<file path="src/rtl/ball_packet_i2c_tx.sv">
// I2C master write of a ball-state or win packet to the peer board's register bank.
// SCL/SDA are open-drain: *_oe = 1 pulls the line low.
module ball_packet_i2c_tx #(
  parameter logic [6:0] SLAVE_ADDR = 7'h42,
  parameter int         CLK_DIV    = 63
) (
  input  logic       clk_25MHZ,
  input  logic       reset_n,
  input  logic       send_ball,
  input  logic       send_win,
  input  logic [9:0] ball_y,
  input  logic [7:0] ball_vy,
  input  logic [1:0] gravity_counter,
  input  logic       speed_slow,
  input  logic       win_flag,
  output logic       busy,
  output logic       done,
  output logic       ack_error,
  output logic       scl_oe,
  output logic       sda_oe,
  input  logic       sda_i
);

  typedef enum logic [2:0] {IDLE, START, BIT, ACK, STOP, DONE} state_t;

  localparam logic [9:0] DivLast = 10'(CLK_DIV - 1);

  state_t      state_q;
  logic [9:0]  div_q;
  logic [9:0]  div_d;
  logic [1:0]  qtr_q;
  logic [2:0]  bit_q;
  logic [2:0]  byte_q;
  logic [2:0]  last_q;
  logic [63:0] buf_q;
  logic        busy_q;
  logic        done_q;
  logic        ack_error_q;
  logic        scl_oe_q;
  logic        sda_oe_q;

  logic        tick;
  logic [7:0]  curByte;
  logic [63:0] ballPacket;
  logic [63:0] winPacket;

  // The byte being sent always sits in the top of the buffer; it shifts up one byte per ACK.
  assign ballPacket = {SLAVE_ADDR, 1'b0, 8'h00, ball_y[9:8], 6'b0, ball_y[7:0], ball_vy,
                       6'b0, gravity_counter, 7'b0, speed_slow, 8'h00};
  assign winPacket  = {SLAVE_ADDR, 1'b0, 8'h05, 7'b0, win_flag, 40'h0};
  assign curByte    = buf_q[63:56];
  assign tick       = (div_q == DivLast);
  assign div_d      = tick ? 10'd0 : div_q + 10'd1;

  always_ff @(posedge clk_25MHZ or negedge reset_n) begin
    if (!reset_n) begin
      state_q     <= IDLE;
      div_q       <= '0;
      qtr_q       <= '0;
      bit_q       <= '0;
      byte_q      <= '0;
      last_q      <= '0;
      buf_q       <= '0;
      busy_q      <= 1'b0;
      done_q      <= 1'b0;
      ack_error_q <= 1'b0;
      scl_oe_q    <= 1'b0;
      sda_oe_q    <= 1'b0;
    end else begin
      done_q <= 1'b0;
      if (state_q == IDLE || state_q == DONE) begin
        div_q <= '0;
        qtr_q <= '0;
      end else begin
        div_q <= div_d;
        if (tick) qtr_q <= qtr_q + 2'd1;
      end

      case (state_q)
        IDLE: begin
          if (send_ball || send_win) begin
            state_q     <= START;
            busy_q      <= 1'b1;
            ack_error_q <= 1'b0;
            byte_q      <= '0;
            bit_q       <= 3'd7;
            buf_q       <= send_ball ? ballPacket : winPacket;
            last_q      <= send_ball ? 3'd7 : 3'd2;
          end
        end

        START: begin
          if (tick) begin
            case (qtr_q)
              2'd0: begin
                scl_oe_q <= 1'b0;
                sda_oe_q <= 1'b0;
              end
              2'd1: sda_oe_q <= 1'b1;
              2'd2: scl_oe_q <= 1'b1;
              default: begin
                state_q <= BIT;
                byte_q  <= '0;
                bit_q   <= 3'd7;
              end
            endcase
          end
        end

        BIT: begin
          if (tick) begin
            case (qtr_q)
              2'd0: begin
                scl_oe_q <= 1'b1;
                sda_oe_q <= ~curByte[bit_q];
              end
              2'd1: scl_oe_q <= 1'b0;
              2'd2: scl_oe_q <= 1'b0;
              default: begin
                scl_oe_q <= 1'b1;
                if (bit_q == 3'd0) state_q <= ACK;
                else               bit_q   <= bit_q - 3'd1;
              end
            endcase
          end
        end

        // ack_error was cleared at acceptance, so it doubles as "this byte was NACKed".
        ACK: begin
          if (tick) begin
            case (qtr_q)
              2'd0: begin
                sda_oe_q <= 1'b0;
                scl_oe_q <= 1'b1;
              end
              2'd1: scl_oe_q <= 1'b0;
              2'd2: if (sda_i) ack_error_q <= 1'b1;
              default: begin
                scl_oe_q <= 1'b1;
                if (ack_error_q || byte_q == last_q) begin
                  state_q <= STOP;
                end else begin
                  state_q <= BIT;
                  byte_q  <= byte_q + 3'd1;
                  bit_q   <= 3'd7;
                  buf_q   <= buf_q << 8;
                end
              end
            endcase
          end
        end

        STOP: begin
          if (tick) begin
            case (qtr_q)
              2'd0: begin
                sda_oe_q <= 1'b1;
                scl_oe_q <= 1'b1;
              end
              2'd1: scl_oe_q <= 1'b0;
              2'd2: sda_oe_q <= 1'b0;
              default: begin
                state_q <= DONE;
                done_q  <= 1'b1;
              end
            endcase
          end
        end

        DONE: begin
          busy_q  <= 1'b0;
          state_q <= IDLE;
        end

        default: state_q <= IDLE;
      endcase
    end
  end

  assign busy      = busy_q;
  assign done      = done_q;
  assign ack_error = ack_error_q;
  assign scl_oe    = scl_oe_q;
  assign sda_oe    = sda_oe_q;

endmodule

</file>
<file path="config.mk">
export PLATFORM = ihp-sg13g2
export DESIGN_NAME = ball_packet_i2c_tx
export DESIGN_NICKNAME = d
export VERILOG_FILES = /design/src/rtl/ball_packet_i2c_tx.sv
export SDC_FILE = /design/constraint.sdc
export NUM_CORES = 1
export LEC_CHECK = 0
export BUFFER_PORTS_ARGS = -buffer_cell sg13g2_buf_2
export CORE_MARGIN = 20
export CORE_UTILIZATION = 64
export DETAILED_ROUTE_END_ITERATION = 10
export PLACE_DENSITY = 0.87
export SETUP_SLACK_MARGIN = 0.5
export SYNTH_ARGS = -nofsm -noshare
export SYNTH_HDL_FRONTEND = slang
export SYNTH_SLANG_ARGS = --single-unit
</file>
<file path="constraint.sdc">
create_clock -name clk_25MHZ -period 2 [get_ports clk_25MHZ]
set_input_delay 0 -clock clk_25MHZ [delete_from_list [all_inputs] [get_ports clk_25MHZ]]
set_output_delay 0 -clock clk_25MHZ [all_outputs]
set_load 0.05 [all_outputs]
</file>
==> results.cfg, run 1 <==
[clock_tree]
cts_tree = built
numCtsBuffers = 17
cts_sinks = 71
root_buffer = buf_4
clk_pin_slew_ps = 40
max-clock-path-buffers = 2
clk_latency_ps = 330
cts_max_level = 4

[power]
peakVddDrop_mv = 6.41
p_comb_share_pct = 10.5
seqPwrFrac_pct = 63.2
intPower_uw = 3090
p_leak_uw = 0.193
p_sw_uw = 730
p_per_area_mw_per_mm2 = 482
pwr-share-clk_pct = 26.4
p_sw_share_pct = 19.1

[drt]
dr.pass1.iters = 4
via_per_inst = 6.70
drtAntennaViolNets = 0
drt_iter0_drc = 387
dr_wl_metal3_mm = 5.10
metal4WireLength_mm = 1.35
avgRoutedWirePerCell_um = 26.2
vias = 3453
wl_metal2_mm = 7.06
drt_wl_total_mm = 13.5
drcViolationCount = 0

[floorplan]
die-area_mm2 = 0.0201
taps = 0
num_rows = 26
start_util_pct = 66.7
chipHeight_um = 142
core_mm2 = 0.00995
die_x_um = 142
io_pins = 32

[sta]
period_share_pct = 71.0
max-slew-margin-rel_pct = 90.5
rsz0062_at_grt = true
post-route-worst-setup-slack_ps = 580
setup_tns_ps = 0
tightest_slew_ps = 239
finalHoldViolCount = 0
fmax_ghz = 0.704
skew_ps = 5.04
slew_violations = 0
period_needed_ps = 1420
setup_violations = 0
drv_fanout = 1

[synthesis]
synth.cell_area_mm2 = 0.00664
yosys.cell_count.top_type = nand2_1
synth-seq-area-share_pct = 52.4
synthFlopType = dfrbpq_1
yosys.area_share.simple_pct = 22.5
synth-warning-count = 1
ys_types = 33
yosys.area_share.xor_xnor_pct = 2.63
synth_mux_area_share_pct = 1.97
synthTopCellsByCount = nand2_1 (83), dfrbpq_1 (71), o21ai_1 (48)
syn_inst = 405
synth-compound-area-share_pct = 14.5
synth_top_area_share_pct = 52.4
synth-seq-cells = 71
synth_comb_area_leader = simple AND/OR/NAND/NOR gates
synth.top_cells.by_area = dfrbpq_1 (52%), nand2_1 (9.1%), o21ai_1 (6.6%)
yosysTopAreaCell = dfrbpq_1
syn-num-nets = 432
syn_avg_cell_area_um2 = 16.4

[min_path]
hold_class = in2async

[final_layout]
nNetsFinal = 535
utilization_pct = 79.6
nFillCells = 349
stdcell_count = 515
drive_above_1_share_pct = 13.6
n_antenna_cell = 0
area_delta_synth_final_pct = 19.4

[placement]
gp_congestion = 0.510
place_hpwl_mm = 8.34
dpl.cell_count = 455
pre_cts_ws_ps = 396
port_buffers = 31

[worst_setup_path]
crit_path_start = state_q[1]
path_max_fanout = 7
startpoint_type = flip-flop
criticalPathCategory = reg2reg
worstReg2RegStart = state_q[1]
cp-end-kind = flip-flop
critPathArrivalTime_ps = 1630
crit_required_ps = 2210

[job]
max_cap_viol_count = 0

[run_status]
violations = fanout limit
run_status = finished with violations

[global_route]
overflow = 0
grt_usage_pct = 9.33
grt_pass1_wl_mm = 20.9
grt_pass1_vias = 3277
grt_antenna_before_repair = 0
grt_max_degree = 17
## path summary, 6_finish.rpt
path,slack [ps],cells after the start,to
max,580,7,state_q[1]
min,210,2,buf_q[27]
max reg2reg,580,7,state_q[1]
min reg2reg,280,2,buf_q[45]
max in group asynchronous,1080,5,buf_q[57]
min in group clk_25MHZ,230,4,buf_q[31]
## worst max-delay path, cell delays in order (launching register included)
cell      delay, ps
dfrbpq_1        260
buf_2           150
nand2b_1        130
nor2_1          230
a221oi_1        190
and3_1          150
mux2_1          130
nor2_1           60
## metal layers
layer   vias up  track usage [%]  share of wire (%)
Metal5        -                0                  0
Metal4        0             1.11                 10
Metal1     1657                -                  -
Metal3      188             12.4                 38
Metal2     1608             25.7                 52
## layout by cell type, fill, tap and decap left out, drive strengths merged, types with 7 or more instances in the layout
cell type    count
a21o            14
a21oi           29
buf             99
dfrbpq          71
dlygate4sd3     27
inv             26
nand2           84
nand3           24
nor2            28
nor3             7
o21ai           48
## logic make-up after synthesis
logic type	after synthesis
and+or+nand+nor	177
buffers and inverters	42
xor gates and xnor gates	12
AOI/OAI and AO/OA	98
DFF	71
muxes	5
## layout make-up
type                       count  area, µm²  area share, %
clock buffer                  17        392           4.95
clock inverter                 9       49.0          0.618
inverter                      17       92.5           1.17
multi-input combinational    292       2770           35.0
sequential                    71       3480           43.9
timing repair buffer         109       1140           14.4
## power groups by stage
stage / combinational (µW) / sequential (µW) / clock, µW
after floorplan: 247 / 2380 / 0
after global placement: 307 / 2410 / 0
after detailed placement: 321 / 2420 / 0
after CTS: 370 / 2400 / 1010
after global routing: 441 / 2420 / 1080
final: 400 / 2410 / 1010
## flip-flops by register name, indices dropped and copies added (netlist names), 2 cells and up
| signal | flops |
|---|---|
| bit_q | 3 |
| div_q | 10 |
| qtr_q | 2 |
| state_q | 3 |
| last_q | 2 |
| byte_q | 3 |
| buf_q | 43 |
## through the flow
step	total power, µW	instance area (µm²)	hold WS [ps]
CTS	3770	7850	191
global route	3940	7930	194
floorplan	2620	6640	97.0
finish	3820	7930	211
global placement	2710	6950	169
detailed placement	2740	6950	175
## what timing repair did
item / 4_1_cts / 5_1_grt
setup endpoints to repair: 30 / 49
pin swaps: 2 / 4
setup buffers: 2 / 5
resized for setup: 0 / 14
cloned: 0 / 0
hold buffers: 27 / 0
hold endpoints to repair: 25 / 0
No activity file was read; power rests on OpenSTA's default activity.
==> run 2, diff against run 1 <==
--- a/config.mk
+++ b/config.mk
@@ -7,9 +7,9 @@
 export LEC_CHECK = 0
 export BUFFER_PORTS_ARGS = -buffer_cell sg13g2_buf_2
 export CORE_MARGIN = 20
-export CORE_UTILIZATION = 64
+export CORE_UTILIZATION = 53
 export DETAILED_ROUTE_END_ITERATION = 10
-export PLACE_DENSITY = 0.87
+export PLACE_DENSITY = 0.77
 export SETUP_SLACK_MARGIN = 0.5
 export SYNTH_ARGS = -nofsm -noshare
 export SYNTH_HDL_FRONTEND = slang
==> constraint.sdc (replaced) <==
create_clock -name clk_25MHZ -period 1.3 [get_ports clk_25MHZ]
set_input_delay 0 -clock clk_25MHZ [delete_from_list [all_inputs] [get_ports clk_25MHZ]]
set_output_delay 0 -clock clk_25MHZ [all_outputs]
set_load 0.05 [all_outputs]
==> results.cfg, run 2 (same netlist as run 1, synthesis figures left out) <==
[final_layout]
nFillCells = 324
seq_area_mm2 = 0.00350
regMostFlops = buf_q
utilization_pct = 82.5
largestRegisters = buf_q (43), div_q (10)
drive_above_1_share_pct = 28.5
nNetsFinal = 612
largest_reg_flops = 43
final_cell_mix = buf_1 (78), nand2_1 (71), dfrbpq_1 (61), buf_2 (50), o21ai_1 (48)
final_common_cell = buf_1
n_antenna_cell = 0
multi_input_area_mm2 = 0.00299
area_delta_synth_final_pct = 46.5

[placement]
pre_cts_ws_ps = -34.3
place_hpwl_mm = 8.45
port_buffers = 31
gp_congestion = 0.515

[worst_setup_path]
critPathArrivalTime_ps = 1650
criticalPathCategory = reg2reg
path_buf_inv = 4
cp-end-kind = flip-flop
crit_required_ps = 1480
slowest_stage = dfrbpq_2
cp_cell_sequence = and4_1, nand4_1, o21ai_1, o21ai_1, buf_8, buf_16, buf_16, buf_16, o21ai_1
startpoint_type = flip-flop
path_max_fanout = 6
max_stage_delay_ps = 190
critPathTopFamily = compound AO/OA/AOI/OAI gates

[global_route]
grt_pass1_vias = 3578
grt_pass1_wl_mm = 23.8
grt_usage_pct = 8.98
grt_max_degree = 17
grt_antenna_before_repair = 0
overflow = 0

[sta]
skew_ps = 11.9
setup_violations = 42
drv_fanout = 1
post-route-worst-setup-slack_ps = -171
rsz0062_at_grt = true
tightest_slew_ps = 256
slew_violations = 0
period_needed_ps = 1470
fmax_ghz = 0.680
finalHoldViolCount = 0
max-slew-margin-rel_pct = 89.8
period_share_pct = 113
setup_tns_ps = -2040

[floorplan]
taps = 0
start_util_pct = 56.3
die_x_um = 152
core_mm2 = 0.0118
num_rows = 28
io_pins = 32
chipHeight_um = 152
die-area_mm2 = 0.0231

[power]
peakVddDrop_mv = 8.74
p_sw_share_pct = 22.4
pwr-share-clk_pct = 25.8
p_per_area_mw_per_mm2 = 680
intPower_uw = 5130
p_comb_share_pct = 17.4
p_sw_uw = 1480
seqPwrFrac_pct = 56.8
p_leak_uw = 0.244

[job]
max_cap_viol_count = 0

[drt]
avgRoutedWirePerCell_um = 33.5
via_per_inst = 7.07
drtAntennaViolNets = 0
drcViolationCount = 0
drt_wl_total_mm = 20.0
vias = 4219
dr.pass1.iters = 5
drt_iter0_drc = 510

[clock_tree]
cts_max_level = 4
numCtsBuffers = 17
cts_sinks = 71
cts_tree = built
clk_latency_ps = 340
max-clock-path-buffers = 2
root_buffer = buf_4
clk_pin_slew_ps = 40

[run_status]
violations = fanout limit, setup timing
run_status = finished with violations

[min_path]
hold_class = in2reg
-- run 2: cell types whose count changed in the layout (fill, tap and decap cells not counted), moves of 16 or more --
cell	previous run	this run
a21oi_2	1	17
buf_1	36	78
buf_16	0	18
buf_8	16	32
a21oi_1	28	12
-- run 2: power by group through the flow --
stage / clock [µW] / sequential (µW) / combinational [µW]
finish: 1710 / 3760 / 1150
global route: 1800 / 3770 / 1200
CTS: 1640 / 3680 / 805
detailed placement: 0 / 3710 / 583
global placement: 0 / 3700 / 563
floorplan: 0 / 3670 / 411
-- run 2: metal layers --
layer	track usage, %	vias up	routed length, µm
Metal5	0	-	32
Metal3	11.9	389	7190
Metal2	24.9	2001	9880
Metal4	0.944	6	2900
Metal1	-	1823	-
-- run 2: stage by stage --
stage	instance area (µm²)	instances	hold slack [ps]	total power [µW]
after floorplan	6760	405	97.0	4080
after CTS	9030	574	59.4	6120
final	9720	597	98.9	6610
after global routing	9720	597	85.4	6780
after detailed placement	7340	483	174	4290
after global placement	7340	483	171	4260
-- run 2: path summary, 6_finish.rpt --
path,start,end,slack [ps],cells after the start
setup / recovery,div_q[3],buf_q[29],-170,9
setup reg to reg,div_q[3],buf_q[29],-170,9
hold / removal,send_win,last_q[1],100,5
hold reg to reg,buf_q[31],buf_q[31],290,2
min in group asynchronous,reset_n,buf_q[28],300,2
max in group asynchronous,reset_n,div_q[3],480,4
-- run 2: worst reg2reg max path: stages, from the launching register on --
cell and delay, ps:
dfrbpq_2 190, and4_1 170, nand4_1 170, o21ai_1 140, o21ai_1 100, buf_8 130, buf_16 90, buf_16 70
buf_16 70, o21ai_1 170
-- run 2: final cells by class --
class / count / area share (%)
Clock buffer: 22 / 4.41
Clock inverter: 9 / 0.504
Inverter: 17 / 1.16
Multi-Input combinational cell: 292 / 30.7
Sequential cell: 71 / 36.0
Timing Repair Buffer: 186 / 27.2
-- run 2: what timing repair did --
action                                  4_1_cts  5_1_grt
setup buffers                                34       23
endpoints found under the hold margin        27        0
endpoints found under the setup margin       70       70
pin swaps                                    38       36
hold buffers                                 26        0
gates resized for setup                      64       69
==> run 3, diff against run 2 <==
--- a/config.mk
+++ b/config.mk
@@ -8,8 +8,9 @@
 export BUFFER_PORTS_ARGS = -buffer_cell sg13g2_buf_2
 export CORE_MARGIN = 20
 export CORE_UTILIZATION = 53
+export CTS_CLUSTER_DIAMETER = 60
 export DETAILED_ROUTE_END_ITERATION = 10
-export PLACE_DENSITY = 0.77
+export PLACE_DENSITY = 0.87
 export SETUP_SLACK_MARGIN = 0.5
 export SYNTH_ARGS = -nofsm -noshare
 export SYNTH_HDL_FRONTEND = slang
==> results.cfg, run 3 (same netlist as run 1, synthesis figures left out) <==
[run_status]
run_status = finished with violations
violations = fanout limit, setup timing

[min_path]
hold_class = in2reg
hp-start = send_win
worstHoldEndpoint = busy
min_path_cells = 5

[worst_setup_path]
ff2ff_path_depth = 8
worstReg2RegEnd = buf_q[29]
critPathTopFamily = compound AO/OA/AOI/OAI gates
cp_common_cell = o21ai_1
cp.depth = 8
slowest_stage = nand4_1
worstReg2RegStart = div_q[3]
path_max_fanout = 8
rrSetupSlack_ps = -200
critPathArrivalTime_ps = 1680
cp_cell_sequence = and4_1, nand4_1, o21ai_1, o21ai_1, buf_4, buf_16, buf_16, o21ai_1
crit_required_ps = 1480
startpoint_type = flip-flop
path_buf_inv = 3
max_stage_delay_ps = 210
cp-end-kind = flip-flop
criticalPathCategory = reg2reg

[clock_tree]
numCtsBuffers = 17
clk_pin_slew_ps = 40
max-clock-path-buffers = 2
cts_tree = built
cts_sinks = 71
clk_latency_ps = 340
root_buffer = buf_4
cts_max_level = 4

[floorplan]
chipHeight_um = 152
io_pins = 32
start_util_pct = 56.3
core_mm2 = 0.0118
num_rows = 28
die-area_mm2 = 0.0231
die_x_um = 152
taps = 0

[drt]
wl_metal2_mm = 8.92
drt_wl_total_mm = 18.2
dr.max_layer_used = Metal5
via_per_inst = 7.18
drtAntennaViolNets = 0
vias = 4044
dr.pass1.iters = 5
metal4WireLength_mm = 2.85
drt_iter0_drc = 630
drcViolationCount = 0
dr_wl_metal3_mm = 6.40
avgRoutedWirePerCell_um = 32.3

[sta]
setup_violations = 49
max-slew-margin-rel_pct = 88.8
fmax_ghz = 0.668
finalHoldViolCount = 0
period_share_pct = 115
post-route-worst-setup-slack_ps = -198
rsz0062_at_grt = true
skew_ps = 7.92
period_needed_ps = 1500
tightest_slew_ps = 281
slew_violations = 0
drv_fanout = 1

[job]
max_cap_viol_count = 0

[final_layout]
n_antenna_cell = 0
regMostFlops = buf_q
fin_area_mm2 = 0.00880
area_delta_synth_final_pct = 32.6
largestRegisters = buf_q (43), div_q (10)
final_common_cell = nand2_1
final_cell_mix = nand2_1 (75), buf_1 (64), dfrbpq_1 (57), o21ai_1 (48), buf_2 (44)
largest_reg_flops = 43
nNetsFinal = 578
drive_above_1_share_pct = 23.6

[power]
p_per_area_mw_per_mm2 = 721
total_power_uw = 6340
p_leak_uw = 0.276
peakVddDrop_mv = 11.3

[placement]
gp_congestion = 0.510
place_area_mm2 = 0.00722
place_hpwl_mm = 8.61
port_buffers = 31

[global_route]
grt_antenna_before_repair = 0
grt_pass1_wl_mm = 23.3
grt_pass1_vias = 3541
grt_max_degree = 17
grt_usage_pct = 8.72
overflow = 0
==> run 3: changes by cell type in the layout (fill, tap and decap cells not counted), moves of 2 or more <==
cell,change
buf_16,-15
a21oi_2,-6
nand2_2,-4
dfrbpq_2,+4
nor2_1,+8
nor2_2,-8
buf_4,+2
nand2_1,+4
dfrbpq_1,-4
a21oi_1,+6
inv_1,+2
buf_2,-6
buf_1,-14
==> run 3: tightest hold or removal path: stages <==
cell and delay, ps:
buf_2 70, or2_1 120, nand2_1 60, buf_2 110
nand2_1 50
==> run 3: power by group <==
part | internal (µW) | total (µW) | switching, µW
combinational | 453 | 924 | 471
sequential | 3510 | 3730 | 214
clock | 992 | 1690 | 699
total | 4960 | 6340 | 1380
==> run 3: metal layers <==
layer	GRT usage (%)	vias up
Metal1	-	1751
Metal2	25.6	1882
Metal3	11.0	400
Metal4	0.138	11
Metal5	0	-
==> run 3: worst max-delay path by stage <==
stage	startpoint	endpoint	slack, ps
2_1_floorplan	div_q[3]	buf_q[38]	130
3_5_place_dp	byte_q[2]	byte_q[0]	30
5_1_grt	div_q[5]	buf_q[29]	-290
6_report	div_q[3]	buf_q[29]	-200
3_3_place_gp	byte_q[2]	buf_q[16]	80
4_1_cts	div_q[3]	buf_q[29]	100
==> run 3: timing repair <==
action	CTS	global route
hold buffers	26	0
pin swaps	24	21
gates resized for setup	56	34
setup endpoints to repair	70	70
setup buffers	10	11
endpoints found under the hold margin	26	0
==> run 3: final cells by class <==
type                       count  area (µm²)
timing repair buffer         152        1810
sequential                    71        3500
multi-input combinational    292        2910
clock buffer                  22         428
inverter                      17        94.3
fill                         408        2990
clock inverter                 9        49.0
==> run 3: per-stage QoR <==
step / utilization (%) / hold slack (ps) / cells / setup slack, ps / TNS [ps]
after global placement: 61.2 / 169 / 485 / 83.2 / 0
after global routing: 74.6 / 108 / 563 / -294 / -7840
after CTS: 71.8 / 68.6 / 552 / 96.3 / 0
after floorplan: - / 97.0 / 405 / 134 / 0
after detailed placement: 61.2 / 171 / 485 / 31.1 / 0
final: 74.6 / 112 / 563 / -198 / -4560
